==> src/rtl/mem_arb_pkg.sv <==
// Shared types and constants for the core/debug memory-port arbiter.
package mem_arb_pkg;

  typedef enum logic [1:0] {
    ST_IDLE   = 2'd0,
    ST_BUSY_C = 2'd1,
    ST_BUSY_D = 2'd2,
    ST_RESP   = 2'd3
  } arb_state_e;

  localparam logic [1:0] OWNER_IDLE  = 2'b00;
  localparam logic [1:0] OWNER_CORE  = 2'b01;
  localparam logic [1:0] OWNER_DEBUG = 2'b10;

  localparam logic [1:0] OP_SIZE_BYTE = 2'b00;
  localparam logic [1:0] OP_SIZE_HALF = 2'b01;
  localparam logic [1:0] OP_SIZE_WORD = 2'b10;

  localparam logic [2:0] FAULT_NONE = 3'd0;

  // Bits needed to hold values 0..max_val, never less than one.
  function automatic int cnt_width(input int max_val);
    return (max_val < 2) ? 1 : $clog2(max_val + 1);
  endfunction

endpackage

==> src/rtl/mem_bus_arbiter_if.sv <==
// Bundle of requester, response and downstream memory signals around the arbiter.
interface mem_bus_arbiter_if;
  import mem_arb_pkg::*;

  logic        c_req, c_is_write, c_is_unsigned, c_ack;
  logic [1:0]  c_op_size;
  logic [31:0] c_addr, c_wdata;

  logic        d_req, d_is_write, d_is_unsigned, d_ack;
  logic [1:0]  d_op_size;
  logic [31:0] d_addr, d_wdata;

  logic [31:0] rdata;
  logic [2:0]  fault_num;
  logic [1:0]  owner;

  logic        mem_req, mem_is_write, mem_is_unsigned, mem_ready;
  logic [1:0]  mem_op_size;
  logic [31:0] mem_addr, mem_wdata, mem_rdata;
  logic [2:0]  mem_fault_num;

  // Arbiter side: serves the two requesters and masters the memory port.
  modport slave (
    input  c_req, c_is_write, c_is_unsigned, c_op_size, c_addr, c_wdata,
    input  d_req, d_is_write, d_is_unsigned, d_op_size, d_addr, d_wdata,
    input  mem_ready, mem_rdata, mem_fault_num,
    output c_ack, d_ack, rdata, fault_num, owner,
    output mem_req, mem_is_write, mem_is_unsigned, mem_op_size, mem_addr, mem_wdata
  );

  // Environment side: requesters and the memory model.
  modport master (
    output c_req, c_is_write, c_is_unsigned, c_op_size, c_addr, c_wdata,
    output d_req, d_is_write, d_is_unsigned, d_op_size, d_addr, d_wdata,
    output mem_ready, mem_rdata, mem_fault_num,
    input  c_ack, d_ack, rdata, fault_num, owner,
    input  mem_req, mem_is_write, mem_is_unsigned, mem_op_size, mem_addr, mem_wdata
  );

endinterface

==> src/rtl/mem_arb_counter.sv <==
// Saturating up-counter with synchronous clear; reports when it sits at MAX.
module mem_arb_counter #(
  parameter int           W   = 4,
  parameter logic [W-1:0] MAX = {W{1'b1}}
) (
  input  logic clk,
  input  logic reset,
  input  logic i_clr,
  input  logic i_en,
  output logic o_sat
);

  logic [W-1:0] r_count;

  always_ff @(posedge clk) begin
    if (reset || i_clr) begin
      r_count <= '0;
    end else if (i_en && !o_sat) begin
      r_count <= r_count + W'(1);
    end
  end

  assign o_sat = (r_count == MAX);

endmodule

==> src/rtl/mem_bus_arbiter.sv <==
// Fixed-priority core/debug arbiter for the single memory port, with a
// starvation guard for the debug port and a downstream timeout.
module mem_bus_arbiter
  import mem_arb_pkg::*;
#(
  parameter int         MAX_STREAK     = 4,
  parameter int         TIMEOUT_CYCLES = 64,
  parameter logic [2:0] TIMEOUT_FAULT  = 3'd7
) (
  input  logic              clk,
  input  logic              reset,
  mem_bus_arbiter_if.slave  bus
);

  localparam int STREAK_W = cnt_width(MAX_STREAK);
  localparam int TO_W     = cnt_width(TIMEOUT_CYCLES);
  localparam logic [TO_W-1:0] TO_LAST = TO_W'((TIMEOUT_CYCLES == 0) ? 0 : TIMEOUT_CYCLES - 1);

  arb_state_e r_state;

  logic w_arb, w_grant_c, w_grant_d, w_streak_sat;
  logic w_busy, w_to_en, w_to_last, w_timeout;

  // Core wins unless the debug port has already waited MAX_STREAK core grants.
  assign w_arb     = (r_state == ST_IDLE);
  assign w_grant_c = w_arb && bus.c_req && (!bus.d_req || !w_streak_sat);
  assign w_grant_d = w_arb && bus.d_req && !w_grant_c;

  assign w_busy    = ((r_state == ST_BUSY_C) || (r_state == ST_BUSY_D)) && bus.mem_req;
  assign w_to_en   = w_busy && !bus.mem_ready && (TIMEOUT_CYCLES != 0);
  // The counter rests at TIMEOUT_CYCLES-1; one more idle wait is the abort.
  assign w_timeout = w_to_en && w_to_last;

  mem_arb_counter #(.W(STREAK_W), .MAX(STREAK_W'(MAX_STREAK))) u_streak (
    .clk   (clk),
    .reset (reset),
    .i_clr (w_arb && (!bus.d_req || w_grant_d)),
    .i_en  (w_grant_c && bus.d_req),
    .o_sat (w_streak_sat)
  );

  mem_arb_counter #(.W(TO_W), .MAX(TO_LAST)) u_timeout (
    .clk   (clk),
    .reset (reset),
    .i_clr (w_grant_c || w_grant_d),
    .i_en  (w_to_en),
    .o_sat (w_to_last)
  );

  always_ff @(posedge clk) begin
    if (reset) begin
      r_state             <= ST_IDLE;
      bus.c_ack           <= 1'b0;
      bus.d_ack           <= 1'b0;
      bus.rdata           <= '0;
      bus.fault_num       <= FAULT_NONE;
      bus.owner           <= OWNER_IDLE;
      bus.mem_req         <= 1'b0;
      bus.mem_is_write    <= 1'b0;
      bus.mem_is_unsigned <= 1'b0;
      bus.mem_op_size     <= '0;
      bus.mem_addr        <= '0;
      bus.mem_wdata       <= '0;
    end else begin
      bus.c_ack <= 1'b0;
      bus.d_ack <= 1'b0;
      case (r_state)
        ST_IDLE: begin
          if (w_grant_c) begin
            bus.mem_is_write    <= bus.c_is_write;
            bus.mem_is_unsigned <= bus.c_is_unsigned;
            bus.mem_op_size     <= bus.c_op_size;
            bus.mem_addr        <= bus.c_addr;
            bus.mem_wdata       <= bus.c_wdata;
            bus.mem_req         <= 1'b1;
            bus.owner           <= OWNER_CORE;
            r_state             <= ST_BUSY_C;
          end else if (w_grant_d) begin
            bus.mem_is_write    <= bus.d_is_write;
            bus.mem_is_unsigned <= bus.d_is_unsigned;
            bus.mem_op_size     <= bus.d_op_size;
            bus.mem_addr        <= bus.d_addr;
            bus.mem_wdata       <= bus.d_wdata;
            bus.mem_req         <= 1'b1;
            bus.owner           <= OWNER_DEBUG;
            r_state             <= ST_BUSY_D;
          end
        end
        ST_BUSY_C, ST_BUSY_D: begin
          if (bus.mem_ready || w_timeout) begin
            bus.mem_req   <= 1'b0;
            bus.rdata     <= bus.mem_ready ? bus.mem_rdata : '0;
            bus.fault_num <= bus.mem_ready ? bus.mem_fault_num : TIMEOUT_FAULT;
            bus.c_ack     <= (r_state == ST_BUSY_C);
            bus.d_ack     <= (r_state == ST_BUSY_D);
            r_state       <= ST_RESP;
          end
        end
        ST_RESP: begin
          bus.owner <= OWNER_IDLE;
          r_state   <= ST_IDLE;
        end
        default: r_state <= ST_IDLE;
      endcase
    end
  end

endmodule

==> src/flat_wrapper.sv <==
// flat-port wrapper written by rule: the top's interface ports become plain ports
module mem_bus_arbiter_flat import mem_arb_pkg::*;
#(
  parameter int         MAX_STREAK     = 4,
  parameter int         TIMEOUT_CYCLES = 64,
  parameter logic [2:0] TIMEOUT_FAULT  = 3'd7
)
  (clk, reset, bus_c_req, bus_c_is_write, bus_c_is_unsigned, bus_c_op_size, bus_c_addr, bus_c_wdata, bus_d_req, bus_d_is_write, bus_d_is_unsigned, bus_d_op_size, bus_d_addr, bus_d_wdata, bus_mem_ready, bus_mem_rdata, bus_mem_fault_num, bus_c_ack, bus_d_ack, bus_rdata, bus_fault_num, bus_owner, bus_mem_req, bus_mem_is_write, bus_mem_is_unsigned, bus_mem_op_size, bus_mem_addr, bus_mem_wdata);
  mem_bus_arbiter_if bus_i ();
  input  logic clk;
  input  logic reset;
  input wire logic [$bits(bus_i.c_req)-1:0] bus_c_req;
  input wire logic [$bits(bus_i.c_is_write)-1:0] bus_c_is_write;
  input wire logic [$bits(bus_i.c_is_unsigned)-1:0] bus_c_is_unsigned;
  input wire logic [$bits(bus_i.c_op_size)-1:0] bus_c_op_size;
  input wire logic [$bits(bus_i.c_addr)-1:0] bus_c_addr;
  input wire logic [$bits(bus_i.c_wdata)-1:0] bus_c_wdata;
  input wire logic [$bits(bus_i.d_req)-1:0] bus_d_req;
  input wire logic [$bits(bus_i.d_is_write)-1:0] bus_d_is_write;
  input wire logic [$bits(bus_i.d_is_unsigned)-1:0] bus_d_is_unsigned;
  input wire logic [$bits(bus_i.d_op_size)-1:0] bus_d_op_size;
  input wire logic [$bits(bus_i.d_addr)-1:0] bus_d_addr;
  input wire logic [$bits(bus_i.d_wdata)-1:0] bus_d_wdata;
  input wire logic [$bits(bus_i.mem_ready)-1:0] bus_mem_ready;
  input wire logic [$bits(bus_i.mem_rdata)-1:0] bus_mem_rdata;
  input wire logic [$bits(bus_i.mem_fault_num)-1:0] bus_mem_fault_num;
  output wire logic [$bits(bus_i.c_ack)-1:0] bus_c_ack;
  output wire logic [$bits(bus_i.d_ack)-1:0] bus_d_ack;
  output wire logic [$bits(bus_i.rdata)-1:0] bus_rdata;
  output wire logic [$bits(bus_i.fault_num)-1:0] bus_fault_num;
  output wire logic [$bits(bus_i.owner)-1:0] bus_owner;
  output wire logic [$bits(bus_i.mem_req)-1:0] bus_mem_req;
  output wire logic [$bits(bus_i.mem_is_write)-1:0] bus_mem_is_write;
  output wire logic [$bits(bus_i.mem_is_unsigned)-1:0] bus_mem_is_unsigned;
  output wire logic [$bits(bus_i.mem_op_size)-1:0] bus_mem_op_size;
  output wire logic [$bits(bus_i.mem_addr)-1:0] bus_mem_addr;
  output wire logic [$bits(bus_i.mem_wdata)-1:0] bus_mem_wdata;
  assign bus_i.c_req = bus_c_req;
  assign bus_i.c_is_write = bus_c_is_write;
  assign bus_i.c_is_unsigned = bus_c_is_unsigned;
  assign bus_i.c_op_size = bus_c_op_size;
  assign bus_i.c_addr = bus_c_addr;
  assign bus_i.c_wdata = bus_c_wdata;
  assign bus_i.d_req = bus_d_req;
  assign bus_i.d_is_write = bus_d_is_write;
  assign bus_i.d_is_unsigned = bus_d_is_unsigned;
  assign bus_i.d_op_size = bus_d_op_size;
  assign bus_i.d_addr = bus_d_addr;
  assign bus_i.d_wdata = bus_d_wdata;
  assign bus_i.mem_ready = bus_mem_ready;
  assign bus_i.mem_rdata = bus_mem_rdata;
  assign bus_i.mem_fault_num = bus_mem_fault_num;
  assign bus_c_ack = bus_i.c_ack;
  assign bus_d_ack = bus_i.d_ack;
  assign bus_rdata = bus_i.rdata;
  assign bus_fault_num = bus_i.fault_num;
  assign bus_owner = bus_i.owner;
  assign bus_mem_req = bus_i.mem_req;
  assign bus_mem_is_write = bus_i.mem_is_write;
  assign bus_mem_is_unsigned = bus_i.mem_is_unsigned;
  assign bus_mem_op_size = bus_i.mem_op_size;
  assign bus_mem_addr = bus_i.mem_addr;
  assign bus_mem_wdata = bus_i.mem_wdata;
  mem_bus_arbiter #(.MAX_STREAK(MAX_STREAK), .TIMEOUT_CYCLES(TIMEOUT_CYCLES), .TIMEOUT_FAULT(TIMEOUT_FAULT)) u_core (.clk(clk), .reset(reset), .bus(bus_i));
endmodule
==> config.mk <==
export PLATFORM = asap7
export DESIGN_NAME = mem_bus_arbiter_flat
export DESIGN_NICKNAME = d
export VERILOG_FILES = /design/src/rtl/mem_arb_pkg.sv /design/src/rtl/mem_bus_arbiter_if.sv /design/src/rtl/mem_arb_counter.sv /design/src/rtl/mem_bus_arbiter.sv /design/src/flat_wrapper.sv
export SDC_FILE = /design/constraint.sdc
export NUM_CORES = 1
export LEC_CHECK = 0
export BUFFER_PORTS_ARGS = -buffer_cell BUFx2_ASAP7_75t_R
export CORE_ASPECT_RATIO = 1.75
export CORE_MARGIN = 1.5
export CORE_UTILIZATION = 30
export CORNER = BC
export CTS_CLUSTER_SIZE = 8
export DETAILED_ROUTE_END_ITERATION = 12
export PLACE_DENSITY_LB_ADDON = 0.3
export SYNTH_ARGS = -nofsm -noshare
export SYNTH_HDL_FRONTEND = slang
export SYNTH_HIERARCHICAL = 1
export SYNTH_MINIMUM_KEEP_SIZE = 0
export SYNTH_SLANG_ARGS = --single-unit
==> constraint.sdc <==
# times in ps, capacitances in fF
create_clock -name clk -period 255 [get_ports clk]
set_input_delay 51 -clock clk [delete_from_list [all_inputs] [get_ports clk]]
set_output_delay 51 -clock clk [all_outputs]
set_load 2 [all_outputs]
==> asap7_excerpts/config.mk <==
# Excerpt of asap7/config.mk
# The design's config.mk overrides what is set with ?=.
export DONT_USE_CELLS          = *x1p*_ASAP7* *xp*_ASAP7*
export DONT_USE_CELLS          += SDF* ICG*
export PLACE_DENSITY ?= 0.60
export MIN_ROUTING_LAYER       ?= M2
export MIN_CLK_ROUTING_LAYER   ?= M4
export MAX_ROUTING_LAYER       ?= M7
==> asap7_excerpts/tech.lef <==
# Excerpt of asap7/lef/asap7_tech_1x_201209.lef
LAYER M1
  TYPE ROUTING ;
  DIRECTION VERTICAL ;
  PITCH 0.036 ;
  WIDTH 0.018 ;
END M1
LAYER M2
  TYPE ROUTING ;
  DIRECTION HORIZONTAL ;
  WIDTH 0.018 ;
  PITCH 0.045 0.036 ;
END M2
LAYER M3
  TYPE ROUTING ;
  DIRECTION VERTICAL ;
  PITCH 0.036 ;
  WIDTH 0.018 ;
END M3
LAYER M4
  TYPE ROUTING ;
  DIRECTION HORIZONTAL ;
  PITCH 0.048 ;
  WIDTH 0.024 ;
END M4
LAYER M5
  TYPE ROUTING ;
  DIRECTION VERTICAL ;
  PITCH 0.048 ;
  WIDTH 0.024 ;
END M5
LAYER M6
  TYPE ROUTING ;
  DIRECTION HORIZONTAL ;
  PITCH 0.064 ;
  WIDTH 0.032 ;
END M6
LAYER M7
  TYPE ROUTING ;
  DIRECTION VERTICAL ;
  PITCH 0.064 ;
  WIDTH 0.032 ;
  TYPE ROUTING ;
  DIRECTION VERTICAL ;
END M7
# Excerpt of asap7/lef/asap7sc7p5t_28_R_1x_220121a.lef
SITE asap7sc7p5t
  CLASS CORE ;
  SIZE 0.054 BY 0.270 ;
END asap7sc7p5t
==> asap7_excerpts/setRC.tcl <==
# Excerpt of asap7/setRC.tcl
# kohm/um and fF/um, for estimates until the routed wires are extracted.
set_layer_rc -layer M2 -resistance 4.62311E-02 -capacitance 1.84542E-01
set_layer_rc -layer M3 -resistance 3.63251E-02 -capacitance 1.53955E-01
set_layer_rc -layer M4 -resistance 2.03083E-02 -capacitance 1.89434E-01
set_layer_rc -layer M5 -resistance 1.93005E-02 -capacitance 1.71593E-01
set_layer_rc -layer M6 -resistance 1.18619E-02 -capacitance 1.76146E-01
set_layer_rc -layer M7 -resistance 1.25311E-02 -capacitance 1.47030E-01
set_wire_rc -signal -resistance 3.23151E-02 -capacitance 1.73323E-01
set_wire_rc -clock -resistance 5.13971E-02 -capacitance 1.44549E-01
==> asap7_excerpts/cells.lib <==
/* An excerpt, not the whole library; the values are those that the flow read. Cells: for some kinds
   of gate, the type with the most total area after synthesis (run 1). It also covers part of the
   worst setup path after layout (run 1). Delay tables are given for some arcs of that path, cut to
   the rows and columns near its slews and loads. Where several tables fit an arc's edges, the
   slowest sets its delay; tables that set no delay on this path are left out. The other tables are
   samples, cut to their first index points. Units and nominal conditions, the same in each file,
   are given once. Everything else is left out. */
/* asap7/lib/NLDM/asap7sc7p5t_AO_RVT_FF_nldm_211120.lib.gz */
library (asap7sc7p5t_AO_RVT_FF_nldm_211120) {
  delay_model : table_lookup;
  capacitive_load_unit (1,ff);
  leakage_power_unit : "1pW";
  time_unit : "1ps";
  voltage_unit : "1V";
  nom_temperature : 0;
  nom_voltage : 0.77;
  operating_conditions (PVT_0P77V_0C) {
    process : 1;
    temperature : 0;
    voltage : 0.77;
  }
  lu_table_template (delay_template_7x7_x1) {
    variable_1 : input_net_transition;
    variable_2 : total_output_net_capacitance;
  }
  cell (AO32x1_ASAP7_75t_R) {
    area : 0.11664;
    leakage_power () {
      value : 81.0493;
    }
    pin (Y) {
      direction : output;
      function : "(A1 * A2 * A3) + (B1 * B2)";
      max_capacitance : 46.08;
    }
    pin (A1) {
      direction : input;
      capacitance : 0.555933;
    }
    pin (A2) {
      direction : input;
      capacitance : 0.469737;
    }
    pin (A3) {
      direction : input;
      capacitance : 0.517448;
    }
    pin (B1) {
      direction : input;
      capacitance : 0.485909;
    }
    pin (B2) {
      direction : input;
      capacitance : 0.443089;
    }
  }
  cell (AOI221x1_ASAP7_75t_R) {
    area : 0.20412;
    pin (Y) {
      direction : output;
      function : "(!A1 * !B1 * !C) + (!A1 * !B2 * !C) + (!A2 * !B1 * !C) + (!A2 * !B2 * !C)";
      max_capacitance : 46.08;
      timing () {
        related_pin : "B1";
        timing_sense : negative_unate;
        timing_type : combinational;
        when : "(A1 * !A2 * B2 * !C)";
        cell_rise (delay_template_7x7_x1) {
          index_1 ("10, 20, 40");
          index_2 ("0.72, 1.44");
          values ( \
            "10.6883, 13.521", \
            "12.5354, 15.7344", \
            "15.1221, 18.9348" \
          );
        }
      }
    }
    pin (A1) {
      direction : input;
      capacitance : 0.975663;
    }
    pin (A2) {
      direction : input;
      capacitance : 0.929709;
    }
    pin (B1) {
      direction : input;
      capacitance : 0.978058;
    }
    pin (B2) {
      direction : input;
      capacitance : 0.937198;
    }
    pin (C) {
      direction : input;
      capacitance : 0.953341;
    }
  }
}
/* asap7/lib/NLDM/asap7sc7p5t_INVBUF_RVT_FF_nldm_220122.lib.gz */
library (asap7sc7p5t_INVBUF_RVT_FF_nldm_211120) {
  lu_table_template (delay_template_7x7_x1) {
    variable_1 : input_net_transition;
    variable_2 : total_output_net_capacitance;
  }
  cell (INVx1_ASAP7_75t_R) {
    area : 0.04374;
    leakage_power () {
      value : 32.6162;
    }
    pin (Y) {
      direction : output;
      function : "!A";
      max_capacitance : 46.08;
      timing () {
        related_pin : "A";
        timing_sense : negative_unate;
        timing_type : combinational;
        cell_rise (delay_template_7x7_x1) {
          index_1 ("10, 20, 40");
          index_2 ("0.72, 1.44, 2.88");
          values ( \
            "6.61307, 8.77241, 12.5882", \
            "8.68634, 11.5546, 16.0743", \
            "11.5826, 15.3862, 21.4407" \
          );
        }
      }
    }
    pin (A) {
      direction : input;
      capacitance : 0.683716;
    }
  }
}
/* asap7/lib/NLDM/asap7sc7p5t_SIMPLE_RVT_FF_nldm_211120.lib.gz */
library (asap7sc7p5t_SIMPLE_RVT_FF_nldm_250407) {
  lu_table_template (delay_template_7x7) {
    variable_1 : input_net_transition;
    variable_2 : total_output_net_capacitance;
  }
  cell (NAND2x1_ASAP7_75t_R) {
    area : 0.08748;
    pin (Y) {
      direction : output;
      function : "(!A) + (!B)";
      max_capacitance : 46.08;
      timing () {
        related_pin : "B";
        timing_sense : negative_unate;
        timing_type : combinational;
        cell_fall (delay_template_7x7) {
          index_1 ("20, 40");
          index_2 ("2.88, 5.76");
          values ( \
            "13.8238, 19.9753", \
            "17.3905, 25.3686" \
          );
        }
      }
    }
    pin (A) {
      direction : input;
      capacitance : 1.07898;
    }
    pin (B) {
      direction : input;
      capacitance : 1.08055;
    }
  }
  cell (OR2x2_ASAP7_75t_R) {
    area : 0.08748;
    cell_leakage_power : 106.799;
    leakage_power () {
      value : 106.799;
    }
    pin (Y) {
      direction : output;
      function : "(A) + (B)";
      max_capacitance : 92.16;
    }
    pin (A) {
      direction : input;
      capacitance : 0.574119;
    }
    pin (B) {
      direction : input;
      capacitance : 0.572042;
    }
  }
  cell (OR3x1_ASAP7_75t_R) {
    area : 0.08748;
    pin (Y) {
      direction : output;
      function : "(A) + (B) + (C)";
      max_capacitance : 46.08;
      timing () {
        related_pin : "C";
        timing_sense : positive_unate;
        timing_type : combinational;
        cell_fall (delay_template_7x7) {
          index_1 ("10, 20, 40");
          index_2 ("1.44, 2.88, 5.76");
          values ( \
            "23.1986, 27.4568, 34.8433", \
            "24.8895, 29.1497, 36.5426", \
            "27.5249, 31.9081, 39.4055" \
          );
        }
      }
    }
    pin (A) {
      direction : input;
      capacitance : 0.653695;
    }
    pin (B) {
      direction : input;
      capacitance : 0.613187;
    }
    pin (C) {
      direction : input;
      capacitance : 0.646268;
    }
  }
}
/* asap7/lib/NLDM/asap7sc7p5t_SEQ_RVT_FF_nldm_220123.lib */
library (asap7sc7p5t_SEQ_RVT_FF_nldm_220123) {
  lu_table_template (delay_template_7x7) {
    variable_1 : input_net_transition;
    variable_2 : total_output_net_capacitance;
  }
  power_lut_template (passive_power_template_7x1) {
    variable_1 : input_transition_time;
  }
  cell (DFFHQNx1_ASAP7_75t_R) {
    area : 0.2916;
    leakage_power () {
      value : 150.698;
    }
    pin (QN) {
      direction : output;
      function : "IQN";
      max_capacitance : 46.08;
      timing () {
        related_pin : "CLK";
        timing_sense : non_unate;
        timing_type : rising_edge;
        cell_fall (delay_template_7x7) {
          index_1 ("5, 10, 20");
          index_2 ("1.44, 2.88, 5.76, 11.52");
          values ( \
            "35.789, 41.5655, 50.4255, 65.2031", \
            "37.3171, 43.095, 51.954, 66.7169", \
            "40.0331, 45.8049, 54.6668, 69.46" \
          );
        }
      }
    }
    pin (CLK) {
      direction : input;
      capacitance : 0.52201;
      internal_power () {
        when : "(!D * !QN)";
        fall_power (passive_power_template_7x1) {
          index_1 ("5, 10, 20");
          values ( \
            "0.729938, 0.724046, 0.718802" \
          );
        }
      }
    }
    pin (D) {
      direction : input;
      capacitance : 0.62135;
    }
    ff (IQN,IQNN) {
      clocked_on : "CLK";
      next_state : "!D";
    }
  }
}
* Word level (Yosys, flattened, before mapping)
Cells that the tools add are included.
Cells by class: add/subtract/negate cells 2, bitwise logic cells 2, equality and inequality tests 7, reduce and logical (&&, ||, !) cells 34, multiplexer cells 21
Operator list (number):
- two-way mux 32 bit | 5
- logical AND 1 bit | 11
- two-way mux 2 bit | 5
- AND reduction 2 bit | 4
- adder 7 x 1 -> 7 bit (second input constant) | 1
- == test 7 x 6 -> 1 bit (second input constant) | 1
- logical OR 1 bit | 7
- two-way mux 1 bit | 7
- case mux 2 bit (3 select lines) | 1
- nonzero test 2 bit | 3
- zero test 1 bit | 5
- == test 2 bit (second input constant) | 2
- case mux 2 bit (2 select lines) | 1
- adder 3 x 1 -> 3 bit (second input constant) | 1
- == test 3 bit (second input constant) | 1
- two-way mux 3 bit | 1
- inequality test 3 bit (second input constant) | 1
- AND reduction 3 bit | 1
- OR reduction 3 bit | 1
- == test 2 x 1 -> 1 bit (second input constant) | 1
- zero test 2 bit | 1
- inequality test 2 x 1 -> 1 bit (second input constant) | 1
- NOT 1 bit | 2
- case mux 1 bit (2 select lines) | 1
- OR reduction 2 bit | 1
Word-level totals: register bits 120, bits of input ports 176, output and inout port bits 108

* Longest topological paths before layout
Gate-level depths: netlist (run 1).
word-level depth 9, mapped depth 9

* Cells and area by module
Netlist (run 1), hierarchy kept.
By module, submodules not included:
- mem_bus_arbiter | sequential area each 32.076 um^2, cells each 612, area an instance 74.475 um^2, times used 1
- mem_arb_counter at u_core.u_timeout | sequential area each 2.041 um^2, cells each 39, area an instance 4.913 um^2, times used 1
- mem_arb_counter at u_core.u_streak | sequential area each 0.875 um^2, cells each 18, area an instance 2.158 um^2, times used 1

* Worst setup path after synthesis (run 1)
Ideal clock, no wire load.
kind reg2reg, start point register u_core.r_state[0], end point register u_core.u_timeout.r_count[5], arrival 233.1 ps, path buffers 2, setup slack 11.8 ps, clock period less this slack 243.2 ps, cell stages (with the launch flop) 9, required time 244.8 ps, path through DFFHQNx1 BUFx6f XOR2x2 BUFx2 AND3x1 INVx3 OR4x2 OR3x1 OA211x2
Between the ends: elaborated cells between the ends (all ways) 14
RTL lines:
- from (decl) | RTL line mem_bus_arbiter.sv:19 | arb_state_e r_state;
- from (signal assigned) | RTL line mem_bus_arbiter.sv:52 | r_state <= ST_IDLE;
- from (signal assigned) | RTL line mem_bus_arbiter.sv:77 | r_state <= ST_BUSY_C;
- from (signal assigned) | RTL line mem_bus_arbiter.sv:86 | r_state <= ST_BUSY_D;
- == test 2 x 1 -> 1 bit / == test 2 bit (equally long branches) | RTL line mem_bus_arbiter.sv:29 | assign w_busy = ((r_state == ST_BUSY_C) || (r_state == ST_BUSY_D)) && bus.mem_req;
- logical OR 1 bit (*) | RTL line mem_bus_arbiter.sv:29
- logical AND 1 bit (*) | RTL line mem_bus_arbiter.sv:29
- logical AND 1 bit (*) | RTL line mem_bus_arbiter.sv:30 | assign w_to_en = w_busy && !bus.mem_ready && (TIMEOUT_CYCLES != 0);
- net u_core.w_to_en | RTL line mem_bus_arbiter.sv:22 | logic w_busy, w_to_en, w_to_last, w_timeout;
- logical AND 1 bit (*) | RTL line mem_arb_counter.sv:18 | end else if (i_en && !o_sat) begin
- to (signal assigned) | RTL line mem_arb_counter.sv:19 | r_count <= r_count + W'(1);
- to (decl) | RTL line mem_arb_counter.sv:13 | logic [W-1:0] r_count;
The timed path passes the listed nets; every way through them passes the cells marked *. A chain may end at the register's enable or synchronous reset.

* Worst setup path after layout (run 1)
start point register u_core.u_timeout.r_count[3], end point register, netlist name u_core/bus.fault_num[2]
Between the ends: longest elaborated chain between the ends 4
RTL lines:
- == test 7 x 6 -> 1 bit | RTL line mem_arb_counter.sv:23 | assign o_sat = (r_count == MAX);
- net u_core.w_to_last | RTL line mem_bus_arbiter.sv:22
- logical AND 1 bit | RTL line mem_bus_arbiter.sv:32 | assign w_timeout = w_to_en && w_to_last;
- logical OR 1 bit | RTL line mem_bus_arbiter.sv:90 | if (bus.mem_ready || w_timeout) begin
- AND reduction 2 bit (no source line)
The timed path passes the listed nets, and every way through them passes these cells.

* Use of the excerpt's cells after synthesis (run 1)
Cells by type:
- DFFHQNx1 | number 120, total area 34.992 um^2
- AO32x1 | number 68, total area 7.932 um^2
- OR2x2 | number 87, total area 7.611 um^2
- INVx1 | number 128, total area 5.599 um^2
- NAND2x1 | number 38, total area 3.324 um^2
- AOI221x1 | number 3, total area 0.612 um^2
- OR3x1 | number 5, total area 0.437 um^2
- types not in the excerpt (21) | number 220, total area 21.039 um^2
- total | number 669, total area 81.546 um^2

* Slew, load and delay along the final worst setup path (run 1)
Extracted parasitics: loads include the wires, and delays are computed at the effective capacitance, not at the whole load.
Launch: kind reg2reg, launch clock arrival 63.2 ps
Arc by arc:
- DFFHQNx1 | pins CLK->QN, edges rise->fall, input wire delay 0.0 ps, slew at the input 9.4 ps, fanout 4, load capacitance 3.73 fF, arc delay 45.4 ps
- OR2x2 | pins A->Y, edges fall->fall, input wire delay 0.2 ps, slew at the input 29.6 ps, fanout 4, load capacitance 3.44 fF, arc delay 24.9 ps
- OR3x1 | pins C->Y, edges fall->fall, input wire delay 0.2 ps, slew at the input 13.6 ps, fanout 3, load capacitance 2.72 fF, arc delay 27.5 ps
- OR4x1 | pins D->Y, edges fall->fall, input wire delay 0.2 ps, slew at the input 19.1 ps, fanout 2, load capacitance 2.50 fF, arc delay 33.8 ps
- INVx1 | pins A->Y, edges fall->rise, input wire delay 0.4 ps, slew at the input 19.8 ps, fanout 1, load capacitance 0.80 fF, arc delay 9.0 ps
- AO21x1 | pins A2->Y, edges rise->rise, input wire delay 0.1 ps, slew at the input 10.4 ps, fanout 4, load capacitance 3.73 fF, arc delay 22.3 ps
- BUFx6f | pins A->Y, edges rise->rise, input wire delay 0.3 ps, slew at the input 25.8 ps, fanout 27, load capacitance 21.52 fF, arc delay 23.4 ps
- NAND2x1 | pins B->Y, edges rise->fall, input wire delay 3.9 ps, slew at the input 30.2 ps, fanout 3, load capacitance 3.28 fF, arc delay 16.5 ps
- AOI221x1 | pins B1->Y, edges fall->rise, input wire delay 0.2 ps, slew at the input 25.1 ps, fanout 1, load capacitance 0.69 fF, arc delay 13.1 ps
At the end point: arrival 284.7 ps, required time 297.3 ps, setup slack 12.6 ps

==> results.py, run 1 <==
metrics = {
    "timing": {
        "relSlewSlack_pct": 57.0,
        "tightest_slew_ps": 138,
        "holdWs_ps": 4.04,
        "tns_ps": 0,
        "rsz0062_at_grt": "false",
        "hold_viol": 0,
        "setup_viol": 0,
        "fin_crit_sh_pct": 95.0,
        "layout_min_cycle_time_ps": 242,
        "finClkSkew_ps": 10.4,
        "max_freq_mhz": 4130,
        "finalMaxSlewViolations": 0,
    },
    "route": {
        "post_drt_via_cell_ratio": 6.13,
        "drc": 0,
        "dr_total_vias": 6802,
        "ant_nets": 0,
        "wire_per_inst_um": 2.15,
        "first_pass_iters": 3,
        "drtIter0Drc": 129,
        "wirelength_um": 2390,
    },
    "power_and_ir_drop": {
        "p_leak_nw": 71.1,
        "powerDensity_nw_per_um2": 23100,
        "ir_worst_vdd_v": 0.00690,
    },
    "worst_setup_path": {
        "worstPathMaxFanout": 27,
        "end_kind": "flop",
        "arrival_ps": 285,
        "critPathKind": "reg -> reg",
        "cp.required_ps": 297,
        "start_kind": "flop",
    },
    "placed_design": {
        "placed_cells": 1079,
        "place_area_sq_um": 104,
        "dp_hpwl_um": 1830,
        "io_buffers": 283,
        "gp_congestion": 0.552,
    },
    "run_status": {
        "status": "finished clean",
    },
    "synth": {
        "yosysSeqAreaShare_pct": 42.9,
        "synth_area_sq_um": 81.5,
        "synth.avg_cell_area_sq_um": 0.122,
        "syn_inst": 669,
        "synth_largest_area_cell": "DFFHQNx1",
        "synth_warnings": 35,
        "ys_async_sr_fraction_pct": 0,
        "synth_top_area_share_pct": 42.9,
        "synthesis.nets": 845,
        "synth_cell_types": 28,
        "synth_ff_type": "DFFHQNx1",
        "synth_seq_cells": 120,
        "synth.area.top_cells": "DFFHQNx1, AO32x1, AO21x1, OR2x2, INVx1",
    },
    "finish": {
        "synthToLayoutAreaGrowth_pct": 37.0,
        "fin_nets": 1114,
        "final_cells": 1109,
        "drive_gt1_share_pct": 46.6,
        "fillers": 1407,
        "fin_util_pct": 41.6,
        "antenna_cells": 0,
        "stdcell_area_sq_um": 112,
    },
    "die": {
        "ios": 284,
        "initial_core_util_pct": 30.4,
        "row_count": 80,
        "die_w_um": 15.5,
        "die-area_sq_um": 384,
        "dieHeight_um": 24.8,
        "core_sq_um": 268,
    },
    "cts": {
        "cts.sinks": 120,
        "postCtsResizedCells": 0,
        "clkTransAtPathRegs_ps": 9,
        "clockBufferDepth": 2,
        "cts_tree": "done",
        "cts_root_buf": "BUFx8",
        "ctsHtreeMaxLevel": 4,
        "postCtsSetupRepairBufs": 0,
        "hold_buffers": 0,
        "cts_buffers": 17,
        "clk_latency_ps": 63,
    },
    "global_route": {
        "grt_pass1_wl_um": 3570,
        "grt_pass1_vias": 6726,
        "grt_max_degree": 69,
        "grt.total_usage_pct": 7.43,
        "grt_overflow": 0,
    },
    "hold_path": {
        "hold_path_class": "in -> reg",
    },
    "run": {
        "drv_cap": 0,
    },
}
==> layout make-up <==
cell class                 instances  area (sq um)  share of cell area, %
multi-input combinational        370          36.6                   32.7
sequential                       120          35.0                   31.3
timing repair buffer             300          22.5                   20.1
clock buffer                      26          7.06                   6.32
inverter                         129          5.67                   5.08
tap                              160          4.67                   4.18
clock inverter                     4         0.321                  0.287
==> placed cells by master, fill, tap and decap left out, types with 2 or more instances in the layout <==
master and n:
OA21x2 4, BUFx3 11, NAND2x1 38, BUFx12 2, BUFx16f 16, AO21x1 88
AOI21x1 36, INVx3 4, BUFx2 287, AOI221x1 3, BUFx24 2, AO32x1 68
INVx1 128, NOR2x1 5, OAI21x1 4, BUFx6f 6, OR3x1 5, AND2x2 6
AND3x1 9, DFFHQNx1 120, OA211x2 8, OR2x2 87
==> Yosys cell counts, drive strengths merged, types with 2 or more instances <==
cell / n
OR3: 6
OA21: 4
NOR2: 6
AND2: 6
DFFHQN: 120
OAI21: 4
AO32: 68
AOI221: 3
AOI21: 36
OA211: 8
INV: 129
BUF: 50
AND3: 10
NAND2: 38
OR2: 87
AO21: 89
OR4: 2
==> critical path, cell delays in order, from the launching register on <==
cell and delay (ps):
DFFHQNx1 45, OR2x2 25, OR3x1 27, OR4x1 34
INVx1 9, AO21x1 22, BUFx6f 23, NAND2x1 17
AOI221x1 13
==> sequential cells by signal, indices dropped and copies added (netlist names) <==
| signal | flops |
|---|---|
| u_core/bus.mem_addr | 32 |
| u_core/bus.mem_wdata | 32 |
| u_core/bus.rdata | 32 |
| u_core/u_timeout/r_count | 7 |
| u_core/bus.fault_num | 3 |
| u_core/u_streak/r_count | 3 |
| u_core/bus.mem_op_size | 2 |
| u_core/bus.owner | 2 |
| u_core/r_state | 2 |
| u_core/bus.c_ack | 1 |
| u_core/bus.d_ack | 1 |
| u_core/bus.mem_is_unsigned | 1 |
| u_core/bus.mem_is_write | 1 |
| u_core/bus.mem_req | 1 |
==> metal layers <==
metal  wire length (um)  part of all wire (%)  track usage [%]  up-vias
M1                    -                     -                -     2762
M2                  797                    33             13.3     3422
M3                 1050                    44             13.6      447
M4                  306                    13             5.06      163
M5                  238                    10             4.99        4
M6                    0                     0                0        4
M7                    0                     0                0        -
==> stage by stage <==
stage                     power [W]  setup WS [ps]
after floorplan             0.00128           11.8
after global placement      0.00145           28.7
after detailed placement    0.00145           28.1
after CTS                   0.00259           14.9
after global routing        0.00264           7.19
final                       0.00258           12.6
==> cells by family after synthesis <==
group	share of synthesized area, %
AND/OR/NAND/NOR	17.2
buffers and inverters	12.3
XOR/XNOR	0.197
flip-flops	42.9
AO/OA/AOI/OAI	27.4
==> report_power, final <==
part,switching (W),internal (W)
clock network,0.000354,0.000799
logic,0.000290,0.000266
registers,0.0000310,0.000837
total,0.000675,0.00190
==> path summary, 6_finish.rpt <==
check / startpoint / end / slack, ps / depth (start not counted)
max: u_core/u_timeout/r_count[3]$_SDFFE_PP0P_ / u_core/bus.fault_num[2]$_SDFFE_PP0P_ / 13 / 8
min: bus_mem_rdata[29] / u_core/bus.rdata[29]$_SDFFE_PP0P_ / 4 / 3
min reg2reg: u_core/bus.fault_num[2]$_SDFFE_PP0P_ / u_core/bus.fault_num[2]$_SDFFE_PP0P_ / 40 / 1
max reg2reg: u_core/u_timeout/r_count[3]$_SDFFE_PP0P_ / u_core/bus.fault_num[2]$_SDFFE_PP0P_ / 13 / 8
(Power assumes the default switching activity.)
==> run 2, diff against run 1 <==
--- a/config.mk
+++ b/config.mk
@@ -8,7 +8,7 @@
 export BUFFER_PORTS_ARGS = -buffer_cell BUFx2_ASAP7_75t_R
 export CORE_ASPECT_RATIO = 1.75
 export CORE_MARGIN = 1.5
-export CORE_UTILIZATION = 30
+export CORE_UTILIZATION = 45
 export CORNER = BC
 export CTS_CLUSTER_SIZE = 8
 export DETAILED_ROUTE_END_ITERATION = 12
==> results.py, run 2 (synthesis results as in run 1) <==
metrics = {
    "cts": {
        "ctsHtreeMaxLevel": 4,
        "cts_root_buf": "BUFx4",
        "clk_latency_ps": 62,
        "cts_buffers": 17,
        "cts.sinks": 120,
        "hold_buffers": 0,
        "clkTransAtPathRegs_ps": 13,
        "postCtsSetupRepairBufs": 0,
        "postCtsResizedCells": 0,
        "clockBufferDepth": 2,
        "cts_tree": "done",
    },
    "route": {
        "drc": 0,
        "dr_total_vias": 6823,
        "drtIter0Drc": 118,
        "post_drt_via_cell_ratio": 6.29,
        "first_pass_iters": 4,
        "ant_nets": 0,
        "wirelength_um": 2190,
        "wire_per_inst_um": 2.02,
    },
    "die": {
        "initial_core_util_pct": 45.8,
        "row_count": 65,
        "core_sq_um": 178,
        "ios": 284,
        "die-area_sq_um": 274,
        "dieHeight_um": 20.8,
        "die_w_um": 13.2,
    },
    "power_and_ir_drop": {
        "p_comb_share_pct": 25.1,
        "switching_share_pct": 30.8,
        "intPower_w": 0.00153,
        "p_seq_share_pct": 39.1,
        "ir_worst_vdd_v": 0.00783,
        "p_leak_nw": 68.6,
        "p_switching_w": 0.000681,
        "powerDensity_nw_per_um2": 20200,
        "clockPowerShare_pct": 35.8,
    },
    "worst_setup_path": {
        "critical_path.endpoint": "u_core/bus.fault_num[1]$_SDFFE_PP0P_",
        "startpoint": "u_core/u_timeout/r_count[4]$_SDFFE_PP0P_",
        "worstPathMaxFanout": 17,
        "critPathKind": "reg -> reg",
        "reg2reg_from": "u_core/u_timeout/r_count[4]$_SDFFE_PP0P_",
        "start_kind": "flop",
        "rrSetupSlack_ps": 21,
        "end_kind": "flop",
        "timing.rr.end": "u_core/bus.fault_num[1]$_SDFFE_PP0P_",
        "rr_worst_depth": 8,
        "arrival_ps": 280,
        "cp.required_ps": 301,
    },
    "timing": {
        "layout_min_cycle_time_ps": 234,
        "finClkSkew_ps": 4.72,
        "tightest_slew_ps": 125,
        "tns_ps": 0,
        "finalMaxSlewViolations": 0,
        "max_freq_mhz": 4280,
        "hold_viol": 0,
        "fin_crit_sh_pct": 91.7,
        "setup_viol": 0,
        "rsz0062_at_grt": "false",
        "relSlewSlack_pct": 60.8,
    },
    "finish": {
        "fillers": 1065,
        "most-common-layout-cells": "BUFx2, INVx1, DFFHQNx1",
        "regArea_sq_um": 35.0,
        "drive_gt1_share_pct": 46.9,
        "fin_nets": 1117,
        "layout_commonest_cell": "BUFx2",
        "antenna_cells": 0,
        "multiInputGateArea_sq_um": 36.6,
        "fin_util_pct": 61.4,
        "synthToLayoutAreaGrowth_pct": 34.1,
        "top_regs": "u_core/bus.mem_addr: 32 flops, u_core/bus.mem_wdata: 32 flops, u_core/bus.rdata: 32 flops",
    },
    "global_route": {
        "grt.total_usage_pct": 9.40,
        "grt_pass1_wl_um": 3310,
        "grt_max_degree": 51,
        "grt_overflow": 0,
        "grt_pass1_vias": 6680,
    },
    "run_status": {
        "status": "finished clean",
    },
    "placed_design": {
        "io_buffers": 283,
        "dp_hpwl_um": 1710,
        "gp_congestion": 0.561,
    },
    "run": {
        "drv_cap": 0,
    },
    "hold_path": {
        "hold_path_class": "in -> reg",
    },
}
==> run 2: cell count changes in the layout (fill, tap and decap cells not counted), sizes merged <==
| cell | before | now |
|---|---|---|
| INV | 133 | 139 |
| BUF | 326 | 322 |
| CKINVDC | 0 | 3 |
==> run 2: per-stage QoR <==
stage | std cells | worst slack [ps] | total power, W | area [sq um] | hold WS [ps]
finish | 1084 | 21.3 | 0.00221 | 109 | 5.07
detailed placement | 1052 | 28.5 | 0.00145 | 104 | 39.2
global placement | 1052 | 30.5 | 0.00144 | 104 | 39.2
CTS | 1084 | 20.4 | 0.00223 | 109 | 3.81
floorplan | 669 | 11.8 | 0.00128 | 81.5 | 37.9
global route | 1084 | 13.6 | 0.00227 | 109 | 1.90
==> run 2: how the worst min path moves through the flow <==
| stage | from | endpoint | slack, ps | cells past startpoint |
|---|---|---|---|---|
| after floorplan | u_core/bus.fault_num[0]$_SDFFE_PP0P_ | u_core/bus.fault_num[0]$_SDFFE_PP0P_ | 38 | 1 |
| after global placement | u_core/bus.fault_num[2]$_SDFFE_PP0P_ | u_core/bus.fault_num[2]$_SDFFE_PP0P_ | 39 | 1 |
| after detailed placement | u_core/bus.fault_num[0]$_SDFFE_PP0P_ | u_core/bus.fault_num[0]$_SDFFE_PP0P_ | 39 | 1 |
| after CTS | bus_mem_rdata[3] | u_core/bus.rdata[3]$_SDFFE_PP0P_ | 4 | 3 |
| after global routing | bus_mem_rdata[8] | u_core/bus.rdata[8]$_SDFFE_PP0P_ | 2 | 3 |
| final | bus_mem_rdata[8] | u_core/bus.rdata[8]$_SDFFE_PP0P_ | 5 | 3 |
==> run 2: layout make-up <==
cell class,count,area share [%]
Multi-Input combinational cell,370,33.4
Sequential cell,120,32.0
Inverter,129,5.19
Timing Repair Buffer,303,20.8
Clock buffer,19,3.29
Tap cell,130,3.47
Clock inverter,13,1.83
==> run 2: routing by layer <==
layer	GRT usage (%)	wire length, um
M2	16.6	703
M3	17.6	974
M4	6.27	281
M5	6.13	227
M6	0	0
M7	0	0
==> run 2: power by group through the flow <==
stage | Clock, W | Sequential, W | Combinational (W)
after floorplan | 0 | 0.000881 | 0.000401
after global placement | 0 | 0.000888 | 0.000556
after detailed placement | 0 | 0.000889 | 0.000558
after CTS | 0.000802 | 0.000867 | 0.000559
after global routing | 0.000823 | 0.000869 | 0.000582
final | 0.000792 | 0.000866 | 0.000556
==> run 2: critical path: stages (launching register included) <==
cell	delay (ps)
DFFHQNx1	43
OR2x2	25
OR3x1	27
OR4x1	33
INVx1	8
AO21x1	22
BUFx3	27
NAND2x1	17
AOI221x1	13
==> run 3, diff against run 2 <==
--- a/config.mk
+++ b/config.mk
@@ -7,11 +7,12 @@
 export LEC_CHECK = 0
 export BUFFER_PORTS_ARGS = -buffer_cell BUFx2_ASAP7_75t_R
 export CORE_ASPECT_RATIO = 1.75
-export CORE_MARGIN = 1.5
+export CORE_MARGIN = 2
 export CORE_UTILIZATION = 45
 export CORNER = BC
 export CTS_CLUSTER_SIZE = 8
 export DETAILED_ROUTE_END_ITERATION = 12
+export GPL_TIMING_DRIVEN = 0
 export PLACE_DENSITY_LB_ADDON = 0.3
 export SYNTH_ARGS = -nofsm -noshare
 export SYNTH_HDL_FRONTEND = slang
==> results.py, run 3 (synthesis results as in run 1) <==
metrics = {
    "die": {
        "die-area_sq_um": 309,
        "dieHeight_um": 21.8,
        "ios": 284,
        "initial_core_util_pct": 46.0,
        "core_sq_um": 177,
        "row_count": 65,
        "die_w_um": 14.2,
    },
    "worst_setup_path": {
        "rr_worst_depth": 7,
        "critical_path.endpoint": "u_core/u_timeout/r_count[5]$_SDFFE_PP0P_",
        "cp.required_ps": 313,
        "rrSetupSlack_ps": 17,
        "arrival_ps": 296,
        "reg2reg_from": "u_core/r_state[1]$_SDFFE_PP0P_",
        "start_kind": "flop",
        "worstPathMaxFanout": 18,
        "critPathKind": "reg -> reg",
        "end_kind": "flop",
        "timing.rr.end": "u_core/u_timeout/r_count[5]$_SDFFE_PP0P_",
        "startpoint": "u_core/r_state[1]$_SDFFE_PP0P_",
    },
    "route": {
        "first_pass_iters": 4,
        "wirelength_um": 2410,
        "drc": 0,
        "wire_per_inst_um": 2.17,
        "dr_total_vias": 6964,
        "drtIter0Drc": 167,
        "ant_nets": 0,
        "post_drt_via_cell_ratio": 6.26,
    },
    "timing": {
        "tightest_slew_ps": 50.6,
        "setup_viol": 0,
        "relSlewSlack_pct": 84.2,
        "finalMaxSlewViolations": 0,
        "finClkSkew_ps": 4.64,
        "layout_min_cycle_time_ps": 238,
        "fin_crit_sh_pct": 93.4,
        "tns_ps": 0,
        "rsz0062_at_grt": "false",
        "hold_viol": 0,
        "max_freq_mhz": 4200,
        "fin_ws_ps": 16.8,
    },
    "placed_design": {
        "io_buffers": 282,
        "pre_cts_ws_ps": 0.622,
        "dp_hpwl_um": 2010,
        "gp_congestion": 0.583,
    },
    "cts": {
        "cts_tree": "done",
        "hold_buffers": 0,
        "ctsHtreeMaxLevel": 4,
        "cts_buffers": 17,
        "clkTransAtPathRegs_ps": 12,
        "postCtsSetupRepairBufs": 0,
        "postCtsResizedCells": 0,
        "clockBufferDepth": 2,
        "clk_latency_ps": 63,
        "cts.sinks": 120,
        "cts_root_buf": "BUFx4",
    },
    "finish": {
        "multiInputGateArea_sq_um": 36.6,
        "antenna_cells": 0,
        "most-common-layout-cells": "BUFx2, INVx1, DFFHQNx1",
        "drive_gt1_share_pct": 48.4,
        "layout_commonest_cell": "BUFx2",
        "fin_nets": 1145,
        "regArea_sq_um": 35.0,
        "synthToLayoutAreaGrowth_pct": 37.4,
        "top_regs": "u_core/bus.mem_addr: 32 flops, u_core/bus.mem_wdata: 32 flops, u_core/bus.rdata: 32 flops",
        "fillers": 1052,
    },
    "run": {
        "drv_cap": 0,
    },
    "power_and_ir_drop": {
        "powerDensity_nw_per_um2": 21500,
        "p_total_w": 0.00241,
        "p_leak_nw": 71.2,
        "ir_worst_vdd_v": 0.0111,
    },
    "hold_path": {
        "hold_path_class": "in -> reg",
        "min-delay-start": "bus_mem_rdata[3]",
    },
    "run_status": {
        "status": "finished clean",
    },
    "global_route": {
        "grt_max_degree": 17,
        "grt_pass1_wl_um": 3600,
        "grt.total_usage_pct": 9.32,
        "grt_overflow": 0,
        "grt_pass1_vias": 6837,
    },
}
[run 3: cell types whose count changed in the layout (fill, tap and decap cells not counted), sizes merged]
cell / change
CKINVDC: -3
INV: -2
BUF: +33
[run 3: area by class of cell]
cell class | count | share of cell area, %
flip-flops and latches | 120 | 31.2
clock buffers | 24 | 4.80
repair buffers | 282 | 18.4
plain buffers | 49 | 3.80
multi-input cells | 370 | 32.6
well taps | 130 | 3.38
clock inverters | 8 | 0.716
inverters | 129 | 5.06
[run 3: power breakdown]
part	internal [W]	switching (W)	total, W
Sequential	0.000835	0.0000279	0.000863
Clock	0.000621	0.000340	0.000962
Combinational	0.000284	0.000300	0.000585
Total	0.00174	0.000669	0.00241
[run 3: worst min path at each step]
stage | endpoint | slack [ps] | cells after the start
2_1_floorplan | u_core/bus.fault_num[0]$_SDFFE_PP0P_ | 38 | 1
3_3_place_gp | u_core/bus.fault_num[1]$_SDFFE_PP0P_ | 39 | 1
3_5_place_dp | u_core/bus.fault_num[1]$_SDFFE_PP0P_ | 39 | 1
4_1_cts | u_core/bus.rdata[9]$_SDFFE_PP0P_ | 3 | 3
5_1_grt | u_core/bus.rdata[3]$_SDFFE_PP0P_ | 0.3 | 3
6_report | u_core/bus.rdata[3]$_SDFFE_PP0P_ | 3 | 3
[run 3: critical path: stages, from the launching register on]
cell	delay (ps)
DFFHQNx1	36
BUFx3	19
XOR2x2	44
AND3x1	31
INVx3	9
OR4x2	42
OR3x1	26
OA211x2	23
[run 3: metal layers]
| metal | GRT usage (%) | vias up | routed length [um] |
|---|---|---|---|
| M1 | - | 2826 | - |
| M2 | 15.1 | 3432 | 715 |
| M3 | 17.3 | 512 | 1050 |
| M4 | 7.24 | 194 | 367 |
| M5 | 6.68 | 0 | 274 |
| M6 | 0 | 0 | 0 |
| M7 | 0 | - | 0 |
[run 3: metrics by stage]
stage | instance area (sq um) | hold slack, ps | instances | utilization [%]
finish | 112 | 3.14 | 1112 | 63.2
global placement | 106 | 39.3 | 1081 | 59.8
floorplan | 81.5 | 37.9 | 669 | -
CTS | 112 | 2.78 | 1113 | 63.2
detailed placement | 106 | 39.3 | 1081 | 59.8
global route | 112 | 0.324 | 1112 | 63.2
